`src/rtl/instruction_fetch_pkg.sv`:
```
// Shared constants for the fetch stage: FSM encoding, instruction size,
// opcode field position and the default reset PC.
package instruction_fetch_pkg;

    typedef enum logic [1:0] {
        ST_IDLE  = 2'd0,
        ST_FETCH = 2'd1,
        ST_HOLD  = 2'd2,
        ST_FAULT = 2'd3
    } fetch_state_e;

    localparam int          INSTR_BYTES      = 4;
    localparam int          OPCODE_MSB       = 31;
    localparam int          OPCODE_LSB       = 21;
    localparam int          OPCODE_WIDTH     = OPCODE_MSB - OPCODE_LSB + 1;
    localparam logic [63:0] DEFAULT_RESET_PC = 64'h0;

    function automatic logic is_word_aligned(input logic [1:0] low_bits);
        return (low_bits == 2'b00);
    endfunction

endpackage

```
`src/rtl/instruction_fetch_pc_next.sv`:
```
// Next-PC selection: sequential PC+4 or redirect target, plus the
// alignment check applied to redirect targets only.
module instruction_fetch_pc_next
    import instruction_fetch_pkg::*;
#(
    parameter int ADDR_WIDTH = 64
) (
    input  logic [ADDR_WIDTH-1:0] pc,
    input  logic                  branch_taken,
    input  logic [ADDR_WIDTH-1:0] branch_target,
    output logic [ADDR_WIDTH-1:0] next_pc,
    output logic                  misaligned
);

    // Sequential increment wraps naturally at the address width.
    always_comb begin
        next_pc    = pc + ADDR_WIDTH'(INSTR_BYTES);
        misaligned = 1'b0;
        if (branch_taken) begin
            next_pc    = branch_target;
            misaligned = !is_word_aligned(branch_target[1:0]);
        end else begin
            next_pc    = pc + ADDR_WIDTH'(INSTR_BYTES);
            misaligned = 1'b0;
        end
    end

endmodule

```
`src/rtl/instruction_fetch.sv`:
```
// Fetch stage: owns the PC, issues requests to a variable-latency instruction
// memory, holds the fetched word for decode and counts retired instructions.
module instruction_fetch
    import instruction_fetch_pkg::*;
#(
    parameter int                    ADDR_WIDTH  = 64,
    parameter logic [ADDR_WIDTH-1:0] RESET_PC    = ADDR_WIDTH'(DEFAULT_RESET_PC),
    parameter int                    COUNT_WIDTH = 32
) (
    input  logic                    clk,
    input  logic                    reset,
    output logic                    imem_req,
    output logic [ADDR_WIDTH-1:0]   imem_addr,
    input  logic                    imem_ready,
    input  logic [31:0]             imem_rdata,
    output logic [31:0]             instr,
    output logic [OPCODE_WIDTH-1:0] opcode,
    output logic [ADDR_WIDTH-1:0]   pc,
    output logic                    instr_valid,
    input  logic                    advance,
    input  logic                    branch_taken,
    input  logic [ADDR_WIDTH-1:0]   branch_target,
    output logic [COUNT_WIDTH-1:0]  retired_count,
    output logic                    misalign_fault
);

    fetch_state_e           state_q, state_d;
    logic [ADDR_WIDTH-1:0]  pc_q, pc_d;
    logic [ADDR_WIDTH-1:0]  imem_addr_q, imem_addr_d;
    logic                   imem_req_q, imem_req_d;
    logic [31:0]            instr_q, instr_d;
    logic                   instr_valid_q, instr_valid_d;
    logic [COUNT_WIDTH-1:0] retired_count_q, retired_count_d;
    logic                   misalign_fault_q, misalign_fault_d;

    logic [ADDR_WIDTH-1:0]  next_pc_s;
    logic                   misaligned_s;

    instruction_fetch_pc_next #(
        .ADDR_WIDTH (ADDR_WIDTH)
    ) u_pc_next (
        .pc            (pc_q),
        .branch_taken  (branch_taken),
        .branch_target (branch_target),
        .next_pc       (next_pc_s),
        .misaligned    (misaligned_s)
    );

    // Next-state and register updates; anything not touched in a state holds.
    always_comb begin
        state_d          = state_q;
        pc_d             = pc_q;
        imem_addr_d      = imem_addr_q;
        imem_req_d       = imem_req_q;
        instr_d          = instr_q;
        instr_valid_d    = instr_valid_q;
        retired_count_d  = retired_count_q;
        misalign_fault_d = misalign_fault_q;

        case (state_q)
            ST_IDLE: begin
                state_d     = ST_FETCH;
                imem_req_d  = 1'b1;
                imem_addr_d = pc_q;
            end
            ST_FETCH: begin
                if (imem_ready) begin
                    instr_d       = imem_rdata;
                    instr_valid_d = 1'b1;
                    imem_req_d    = 1'b0;
                    state_d       = ST_HOLD;
                end else begin
                    state_d = ST_FETCH;
                end
            end
            ST_HOLD: begin
                if (advance) begin
                    instr_valid_d   = 1'b0;
                    retired_count_d = retired_count_q + COUNT_WIDTH'(1'b1);
                    // A misaligned redirect keeps pc on the faulting instruction.
                    if (misaligned_s) begin
                        misalign_fault_d = 1'b1;
                        state_d          = ST_FAULT;
                    end else begin
                        pc_d        = next_pc_s;
                        imem_addr_d = next_pc_s;
                        imem_req_d  = 1'b1;
                        state_d     = ST_FETCH;
                    end
                end else begin
                    state_d = ST_HOLD;
                end
            end
            ST_FAULT: begin
                imem_req_d    = 1'b0;
                instr_valid_d = 1'b0;
                state_d       = ST_FAULT;
            end
            default: begin
                state_d       = ST_IDLE;
                imem_req_d    = 1'b0;
                instr_valid_d = 1'b0;
            end
        endcase
    end

    // State register with synchronous reset.
    always_ff @(posedge clk) begin
        if (reset) begin
            state_q          <= ST_IDLE;
            pc_q             <= RESET_PC;
            imem_addr_q      <= RESET_PC;
            imem_req_q       <= 1'b0;
            instr_q          <= 32'h0;
            instr_valid_q    <= 1'b0;
            retired_count_q  <= '0;
            misalign_fault_q <= 1'b0;
        end else begin
            state_q          <= state_d;
            pc_q             <= pc_d;
            imem_addr_q      <= imem_addr_d;
            imem_req_q       <= imem_req_d;
            instr_q          <= instr_d;
            instr_valid_q    <= instr_valid_d;
            retired_count_q  <= retired_count_d;
            misalign_fault_q <= misalign_fault_d;
        end
    end

    assign imem_req       = imem_req_q;
    assign imem_addr      = imem_addr_q;
    assign instr          = instr_q;
    assign opcode         = instr_q[OPCODE_MSB:OPCODE_LSB];
    assign pc             = pc_q;
    assign instr_valid    = instr_valid_q;
    assign retired_count  = retired_count_q;
    assign misalign_fault = misalign_fault_q;

endmodule

```
`config.mk`:
```
export PLATFORM = ihp-sg13g2
export DESIGN_NAME = instruction_fetch
export DESIGN_NICKNAME = d
export VERILOG_FILES = /design/src/rtl/instruction_fetch_pkg.sv /design/src/rtl/instruction_fetch_pc_next.sv /design/src/rtl/instruction_fetch.sv
export SDC_FILE = /design/constraint.sdc
export NUM_CORES = 1
export LEC_CHECK = 0
export BUFFER_PORTS_ARGS = -buffer_cell sg13g2_buf_2
export CAP_MARGIN = 20
export CORE_UTILIZATION = 56
export CTS_CLUSTER_DIAMETER = 80
export DETAILED_ROUTE_END_ITERATION = 16
export PLACE_DENSITY = 0.83
export SLEW_MARGIN = 20
export SYNTH_ARGS = -nofsm -noshare
export SYNTH_HDL_FRONTEND = slang
export SYNTH_SLANG_ARGS = --single-unit
```
`constraint.sdc`:
```
create_clock -name clk -period 1.6 [get_ports clk]
set_input_delay 0.32 -clock clk [delete_from_list [all_inputs] [get_ports clk]]
set_output_delay 0.32 -clock clk [all_outputs]
set_load 0.01 [all_outputs]
```
==> reports/qor.yml, run 1 <==
outcome: "finished with violations"
violations: "max-fanout violations"
dr.pass1.iters: 5
path_max_fanout: 5
grt_max_degree: 17
n_antenna_cell: 0
routedWlPerCell_microns: 28.0
syn_area_sq_um: 21600
antenna_found_initial: 0
period_minus_slack_ps: 1600
wl_microns: 60100
cts.path.max_buffers: 3
maxCapViolCount: 0
path_clk_slew_ps: 30
end_kind: "register"
synth-seq-cells: 197
multi_input_area_sq_um: 10200
regToRegStartpoint: "pc[42]$_SDFFE_PP0P_"
avgSynthCellArea_sq_um: 14.7
regArea_sq_um: 9660
cts_root_buf: "buf_8"
rows: 51
holdWs_ps: 114
r2r_setup_slack_ps: 1
synth_warnings: 1
grt_use_total_pct: 14.2
h-tree-depth: 5
portBuffers: 306
hold_violations: 0
min_period_over_period_pct: 99.9
worstPathArrival_ps: 1860
fin_skew_ps: 10.2
core_area_sq_um: 37800
die_y_microns: 232
vias: 13080
ys.flop_type: "dfrbpq_1"
min_path_type: "in2reg"
drc: 0
hold_end: "instr[9]$_SDFFE_PP0P_"
cts_hold_buf: 0
fillers: 1750
path_class: "reg2reg"
p_leak_nw: 763
synth.area.top_cells: "dfrbpq_1, o21ai_1, nand2_1"
io_pins: 307
setup_tns_ps: 0
cts_tree: "done"
fp.dieArea_sq_um: 53600
nWellTaps: 0
yosysTopAreaCell: "dfrbpq_1"
synth_cells: 1470
gp_congestion: 0.606
vias_per_cell: 6.08
synth_cell_type_count: 35
synth_top_area_share_pct: 44.6
hold_start: "imem_rdata[9]"
hold_depth: 3
grt_pass1_wl_microns: 89900
gr-total-overflow: 0
fmax_mhz: 626
worst_setup_path_start_kind: "register"
cts_sinks: 197
crit_required_ps: 1860
die_w_microns: 232
hpwl_microns: 48100
rsz0062_at_grt: "true"
cts_inserted_buffers: 49
antenna_left: 0
relSlewSlack_pct: 83.1
synth_seq_area_share_pct: 44.6
drv_slew: 0
area_growth_pct: 31.5
place_ws_ps: -30.2
drv_fanout: 1
r2r-end: "imem_addr[61]$_SDFFE_PP0P_"
drive_gt1_share_pct: 22.0
r2r_cells: 7
post-synth-top-count-cell: "dfrbpq_1"
clk_latency_ps: 380
powerDensity_nw_per_um2: 432
worst_pin_slew_ps: 423
layout.nets: 2249
first_global_vias: 12811
synth_common_cells: "dfrbpq_1, nand2_1, o21ai_1"
fin_ws_ps: 1.33
initialDrtViolationCount: 1032
setup_viol: 0
start_util_pct: 57.2
ir_drop_v: 0.0130
==> metrics by stage <==
| step | area, sq um | utilization, % | std cells | total power [W] |
|---|---|---|---|---|
| floorplan | 23100 | - | 1666 | 0.00737 |
| global placement | 26600 | 70.3 | 2074 | 0.00776 |
| detailed placement | 26600 | 70.3 | 2074 | 0.00778 |
| CTS | 28200 | 74.4 | 2131 | 0.0123 |
| global route | 28500 | 75.2 | 2151 | 0.0126 |
| finish | 28500 | 75.2 | 2151 | 0.0123 |
==> sequential cells by signal (all words and copies together), names as in the netlist <==
| register | count |
|---|---|
| imem_addr | 64 |
| pc | 64 |
| instr | 32 |
| retired_count | 32 |
| state_q | 2 |
| imem_req | 1 |
| instr_valid | 1 |
| misalign_fault | 1 |
==> per-layer routing <==
layer | global-route usage, % | wire [microns] | vias up
Metal1 | - | - | 6396
Metal4 | 1.05 | 4710 | 26
Metal2 | 34.3 | 28300 | 5937
Metal3 | 22.9 | 27000 | 721
Metal5 | 0.0192 | 160 | -
==> layout by cell type (no fill, tap or decap), types with 2 or more instances in the layout <==
master,instances
nand4_1,47
or3_1,9
nor2_2,2
a22oi_1,33
nand3_1,55
a21o_1,31
nand3b_1,2
nor2_1,122
inv_1,50
xor2_1,32
nor3_2,10
and4_2,4
and4_1,18
nand2b_1,15
o21ai_1,151
nor3_1,58
a21oi_1,122
or2_1,19
nand2_1,184
nor4_1,19
buf_4,22
dfrbpq_1,194
nor2b_1,5
buf_1,212
or4_1,3
nor4_2,9
and2_1,34
tiehi,197
a221oi_1,19
mux2_1,4
xnor2_1,23
buf_2,358
and3_1,19
dfrbpq_2,3
buf_8,47
buf_16,16
==> worst max path at each step <==
stage	endpoint	from	slack (ps)	depth (start not counted)
final	imem_addr[61]$_SDFFE_PP0P_	pc[42]$_SDFFE_PP0P_	1	7
after global routing	imem_addr[31]$_SDFFE_PP0P_	pc[28]$_SDFFE_PP0P_	-80	8
after CTS	pc[44]$_SDFFE_PP0P_	pc[42]$_SDFFE_PP0P_	2	9
after detailed placement	pc[46]$_SDFFE_PP0P_	pc[42]$_SDFFE_PP0P_	-30	7
after global placement	imem_addr[32]$_SDFFE_PP0P_	state_q[1]$_SDFF_PP0_	-10	8
after floorplan	imem_addr[62]$_SDFFE_PP0P_	pc[4]$_SDFFE_PP0P_	40	10
==> report_power, final <==
group	total, W	internal (W)	switching [W]
Combinational	0.000890	0.000337	0.000553
Clock	0.00454	0.00298	0.00156
Sequential	0.00687	0.00682	0.0000507
Total	0.0123	0.0101	0.00216
==> cell type report <==
cell class	count	area share, %
repair buffers	606	19.1
inverters	45	0.860
clock inverters	5	0.0956
multi-input cells	1052	35.7
tie cells	197	5.02
clock buffers	49	5.28
flip-flops and latches	197	33.9
==> critical path, cell delays in order, from the launching register on <==
cell,delay [ps]
dfrbpq_2,210
nand4_1,250
nor4_2,200
buf_1,120
nand4_1,250
o21ai_1,200
a21o_1,140
a21o_1,100
==> kinds of logic after synthesis <==
logic type                count (synthesis)  share of synthesized area, %
muxes                                     4                         0.335
AOI/OAI and AO/OA                       356                          16.2
buffers and inverters                   220                          8.79
other                                     1                        0.0335
DFF                                     197                          44.6
xor gates and xnor gates                 55                          3.69
and+or+nand+nor                         637                          26.4
==> timing repair <==
action	CTS	global route
hold endpoints to repair	0	0
setup buffers	3	20
endpoints found under the setup margin	15	102
pin swaps	3	14
resized for setup	0	30
(Power assumes the default switching activity.)
==> inputs of run 2 (changes only) <==
==> constraint.sdc (replaced) <==
create_clock -name clk -period 1.6 [get_ports clk]
set_input_delay 0.32 -clock clk [delete_from_list [all_inputs] [get_ports clk]]
set_output_delay 0.32 -clock clk [all_outputs]
set_load 0.1 [all_outputs]
==> run 2 against run 1 <==
Effect of this change: the flow still finishes with violations (max-fanout violations); routed wire length up 0.94%; sequential share of layout area up 0.23 points; register-to-register slack about the same; via count up 0.54%; design area up 0.36%; critical path depth up 1; global-route usage up 0.26 points; largest cell class unchanged; clock-buffer cell count up 4; die area unchanged.
==> reports/qor.yml, run 2 (synthesis results as in run 1) <==
ir_drop_v: 0.0112
drv_fanout: 1
p_leak_nw: 765
grt_pass1_wl_microns: 91600
routedWlPerCell_microns: 28.3
vias: 13150
hold_violations: 0
worstPathArrival_ps: 1830
path_max_fanout: 5
holdWs_ps: 118
portBuffers: 306
globalRoutemetal4Util_pct: 1.09
crit_path_frequent_cell: "nor3_1"
relSlewSlack_pct: 85.5
path_clk_slew_ps: 30
setup_viol: 0
gp_congestion: 0.607
fillers: 1716
start_util_pct: 57.2
cp_top_family: "simple AND/OR/NAND/NOR gates"
nWellTaps: 0
worst_setup_path_start_kind: "register"
drc: 0
end_kind: "register"
area_growth_pct: 32.0
maxCapViolCount: 0
grt_max_degree: 17
initialDrtViolationCount: 1000
drive_gt1_share_pct: 24.9
slowest_stage: "nor4_1"
dr.pass1.iters: 5
core_area_sq_um: 37800
grt-busiest-layer: "Metal2"
antenna_found_initial: 0
final_common_cell: "buf_2"
max_stage_delay_ps: 220
h-tree-depth: 5
vias_per_cell: 6.12
wl_microns: 60700
worstPathCellList: "nand4_1 -> buf_1 -> nor3_2 -> buf_4 -> nand2b_1 -> nor4_1 -> nor3_1 -> nor3_1"
gr-total-overflow: 0
first_global_vias: 12845
die_y_microns: 232
outcome: "finished with violations"
final_cell_mix: "buf_2, buf_1, tiehi"
powerDensity_nw_per_um2: 446
cts_inserted_buffers: 49
r2r_cells: 8
min_path_type: "in2reg"
n_antenna_cell: 0
cts_sinks: 197
grtUsagemetal2_pct: 36.1
crit_cells: 8
die_w_microns: 232
fp.dieArea_sq_um: 53600
dpl.cell_count: 2062
critPathBufInv: 2
layout.nets: 2241
cts_tree: "done"
drv_slew: 0
hpwl_microns: 48400
clk_latency_ps: 380
crit_required_ps: 1830
io_pins: 307
violations: "max-fanout violations"
grt_use_total_pct: 14.5
period_minus_slack_ps: 1590
worst_pin_slew_ps: 364
cts_hold_buf: 0
fin_skew_ps: 10.4
rsz0062_at_grt: "true"
cts.path.max_buffers: 3
cts_root_buf: "buf_8"
fmax_mhz: 628
hold_depth: 3
antenna_left: 0
path_class: "reg2reg"
fin_cells: 2147
min_period_over_period_pct: 99.6
rows: 51
grtUsagemetal3_pct: 22.4
-- run 2: worst register-to-register path, stage by stage (launching register included) --
cell	delay, ps
dfrbpq_2	200
nand4_1	210
buf_1	140
nor3_2	170
buf_4	170
nand2b_1	120
nor4_1	220
nor3_1	100
nor3_1	130
-- run 2: layout make-up --
class                           count  area [sq um]  share of cell area (%)
Tie cell                          197          1430                    5.00
Clock inverter                      5          27.2                  0.0952
Timing Repair Buffer              598          5390                    18.9
Inverter                           45           245                   0.857
Sequential cell                   197          9760                    34.1
Clock buffer                       53          1530                    5.37
Multi-Input combinational cell   1052         10200                    35.7
-- run 2: power breakdown --
group          switching (W)  internal, W  total, W
registers          0.0000500      0.00683   0.00688
logic               0.000947     0.000334   0.00128
clock network        0.00158      0.00301   0.00459
-- run 2: what timing repair did --
action | in CTS | in global routing
pin swaps | 2 | 19
endpoints found under the hold margin | 0 | 0
setup buffers | 1 | 26
gates resized for setup | 3 | 29
endpoints found under the setup margin | 9 | 82
-- run 2: path summary, 6_finish.rpt --
check | startpoint | end | slack, ps
max | pc[46]$_SDFFE_PP0P_ | pc[54]$_SDFFE_PP0P_ | 7
min | imem_rdata[6] | instr[6]$_SDFFE_PP0P_ | 120
max reg2reg | pc[46]$_SDFFE_PP0P_ | pc[54]$_SDFFE_PP0P_ | 7
min reg2reg | imem_addr[47]$_SDFFE_PP0P_ | imem_addr[47]$_SDFFE_PP0P_ | 290
-- run 2: through the flow --
step	power [W]	instance area, sq um	worst slack (ps)	utilization, %	setup TNS, ps
floorplan	0.00777	23300	-96.7	-	-677
finish	0.0127	28600	6.77	75.5	0
detailed placement	0.00819	26700	-64.5	70.5	-377
global placement	0.00817	26700	4.40	70.5	0
CTS	0.0128	28300	9.20	74.7	0
global route	0.0131	28600	-38.1	75.5	-257
-- run 2: metal layers --
| metal | vias up | wire length (microns) |
|---|---|---|
| Metal2 | 6007 | 28700 |
| Metal3 | 751 | 26700 |
| Metal4 | 13 | 5230 |
| Metal1 | 6379 | - |
| Metal5 | - | 86 |
==> inputs of run 3 (changes only) <==
--- a/config.mk
+++ b/config.mk
@@ -5,7 +5,7 @@
 export SDC_FILE = /design/constraint.sdc
 export NUM_CORES = 1
 export LEC_CHECK = 0
-export BUFFER_PORTS_ARGS = -buffer_cell sg13g2_buf_2
+export BUFFER_PORTS_ARGS = -buffer_cell sg13g2_buf_4
 export CAP_MARGIN = 20
 export CORE_UTILIZATION = 56
 export CTS_CLUSTER_DIAMETER = 80
==> run 3 against run 2 <==
Effect of this change: the flow finishes with violations (max-fanout violations, negative setup slack); routed wire length is 3.5% higher; combinational power is 11% higher; total power is 1.1% higher; critical endpoint is now imem_addr[54]$_SDFFE_PP0P_; via count is 1.7% higher; utilization is 5.1 points higher; die area stayed put; critical path depth is 1 higher.
==> reports/qor.yml, run 3 (synthesis results as in run 1) <==
path_clk_slew_ps: 30
relSlewSlack_pct: 87.2
h-tree-depth: 5
r2r_setup_slack_ps: -30
place_ws_ps: -40.7
internal-power_w: 0.0103
end_kind: "register"
antenna_left: 0
crit_start: "pc[42]$_SDFFE_PP0P_"
clock_power_share_pct: 35.6
worst_pin_slew_ps: 320
wl_metal4_microns: 5600
multi_input_area_sq_um: 10200
p_leak_nw: 703
first_global_vias: 13030
hold_violations: 0
final_cell_mix: "buf_4, buf_1, tiehi"
worstPathArrival_ps: 1870
nWellTaps: 0
grt_pass1_wl_microns: 94200
layout.nets: 2264
cts_tree: "done"
crit_path_frequent_cell: "buf_1"
fin_ws_ps: -25.2
fin_skew_ps: 10.2
r2r-end: "imem_addr[54]$_SDFFE_PP0P_"
grt_max_degree: 17
hpwl_microns: 49600
cts_root_buf: "buf_8"
min_period_over_period_pct: 102
io_pins: 307
rows: 51
start_util_pct: 57.2
finalInstanceArea_sq_um: 30500
drive_gt1_share_pct: 24.9
powerDensity_nw_per_um2: 422
die_w_microns: 232
worst_setup_path_start_kind: "register"
fp.dieArea_sq_um: 53600
max_stage_delay_ps: 250
routedWlPerCell_microns: 28.9
wl_metal2_microns: 29800
drc: 0
vias: 13369
slowest_stage: "or4_1"
core_area_sq_um: 37800
wl_microns: 62800
grt_use_total_pct: 15.0
ir_drop_v: 0.0124
portBuffers: 306
setup_tns_ps: -36.9
power_frac_seq_pct: 53.4
antenna_found_initial: 0
wl_metal3_microns: 27400
regToRegStartpoint: "pc[42]$_SDFFE_PP0P_"
die_y_microns: 232
fin_util_pct: 80.6
p_comb_share_pct: 11.0
placed_cell_area_sq_um: 28500
maxCapViolCount: 0
cts_sinks: 197
period_minus_slack_ps: 1630
gp_congestion: 0.602
r2r_cells: 9
gr-total-overflow: 0
p_sw_share_pct: 20.0
p_total_w: 0.0129
area_growth_pct: 41.0
min_path_type: "in2reg"
power_switching_w: 0.00258
crit_end: "imem_addr[54]$_SDFFE_PP0P_"
violations: "max-fanout violations, negative setup slack"
worstPathCellList: "and4_2 -> nand3_1 -> buf_1 -> or4_1 -> buf_1 -> nor3_2 -> buf_1 -> a21o_1 -> o21ai_1"
final_common_cell: "buf_4"
drv_fanout: 1
setup_viol: 4
outcome: "finished with violations"
vias_per_cell: 6.16
crit_required_ps: 1840
cts_inserted_buffers: 49
cts.path.max_buffers: 3
fillers: 1555
drv_slew: 0
path_class: "reg2reg"
clk_latency_ps: 380
regArea_sq_um: 9760
path_max_fanout: 5
rsz0062_at_grt: "true"
fmax_mhz: 615
cts_hold_buf: 0
n_antenna_cell: 0
dr.pass1.iters: 5
initialDrtViolationCount: 1178
==> run 3: changes by cell type in the layout (fill, tap and decap cells not counted), moves of 2 or more <==
| cell | change |
|---|---|
| buf_4 | +306 |
| buf_2 | -305 |
| buf_1 | +20 |
| buf_8 | +3 |
| and4_1 | +2 |
| and4_2 | -2 |
| nor2_1 | +2 |
| nor2_2 | -2 |
| nor4_1 | -2 |
| nor4_2 | +2 |
==> run 3: worst min path at each step <==
stage	slack [ps]	to	cells after the start	from
4_1_cts	80	instr[16]$_SDFFE_PP0P_	3	imem_rdata[16]
2_1_floorplan	370	instr_valid$_SDFFE_PP0P_	3	state_q[1]$_SDFF_PP0_
3_5_place_dp	280	imem_addr[37]$_SDFFE_PP0P_	2	imem_addr[37]$_SDFFE_PP0P_
3_3_place_gp	270	imem_addr[33]$_SDFFE_PP0P_	2	imem_addr[33]$_SDFFE_PP0P_
6_report	120	instr[6]$_SDFFE_PP0P_	3	imem_rdata[6]
5_1_grt	90	instr[15]$_SDFFE_PP0P_	3	imem_rdata[15]
==> run 3: layout make-up <==
class                      count  share of cell area (%)
timing repair buffer         621                    24.0
sequential                   197                    32.0
clock buffer                  55                    5.07
clock inverter                 5                  0.0892
tie                          197                    4.68
multi-input combinational   1052                    33.4
inverter                      45                   0.803
==> run 3: worst max-delay path, delay by kind of cell (launching register included) <==
| kind | cells | cell delay [ps] |
|---|---|---|
| DFF | 1 | 210 |
| AOI/OAI and AO/OA | 2 | 160 |
| buffers and inverters | 3 | 340 |
| and+or+nand+nor | 4 | 780 |
==> run 3: metrics by stage <==
| stage | std cells | hold slack, ps |
|---|---|---|
| 2_1_floorplan | 1666 | 373 |
| 3_3_place_gp | 2078 | 272 |
| 3_5_place_dp | 2078 | 280 |
| 4_1_cts | 2138 | 76.6 |
| 5_1_grt | 2172 | 87.5 |
| 6_report | 2172 | 116 |
==> run 3: routing by layer <==
metal	track usage, %	up-vias	part of all wire (%)
Metal1	-	6421	-
Metal2	37.2	6091	47
Metal3	23.1	847	44
Metal4	1.17	10	8.9
Metal5	0	-	0.092
==> run 3: power groups by stage <==
stage / combinational (W) / sequential [W] / clock, W
after floorplan: 0.000475 / 0.00730 / 0
final: 0.00142 / 0.00688 / 0.00459
after detailed placement: 0.00138 / 0.00694 / 0
after CTS: 0.00139 / 0.00688 / 0.00460
after global placement: 0.00136 / 0.00694 / 0
after global routing: 0.00150 / 0.00688 / 0.00482
==> run 3: repair_timing <==
item / 4_1_cts / 5_1_grt
endpoints found under the hold margin: 0 / 0
endpoints found under the setup margin: 1 / 82
pin swaps: 1 / 28
resized for setup: 0 / 33
setup buffers: 0 / 34
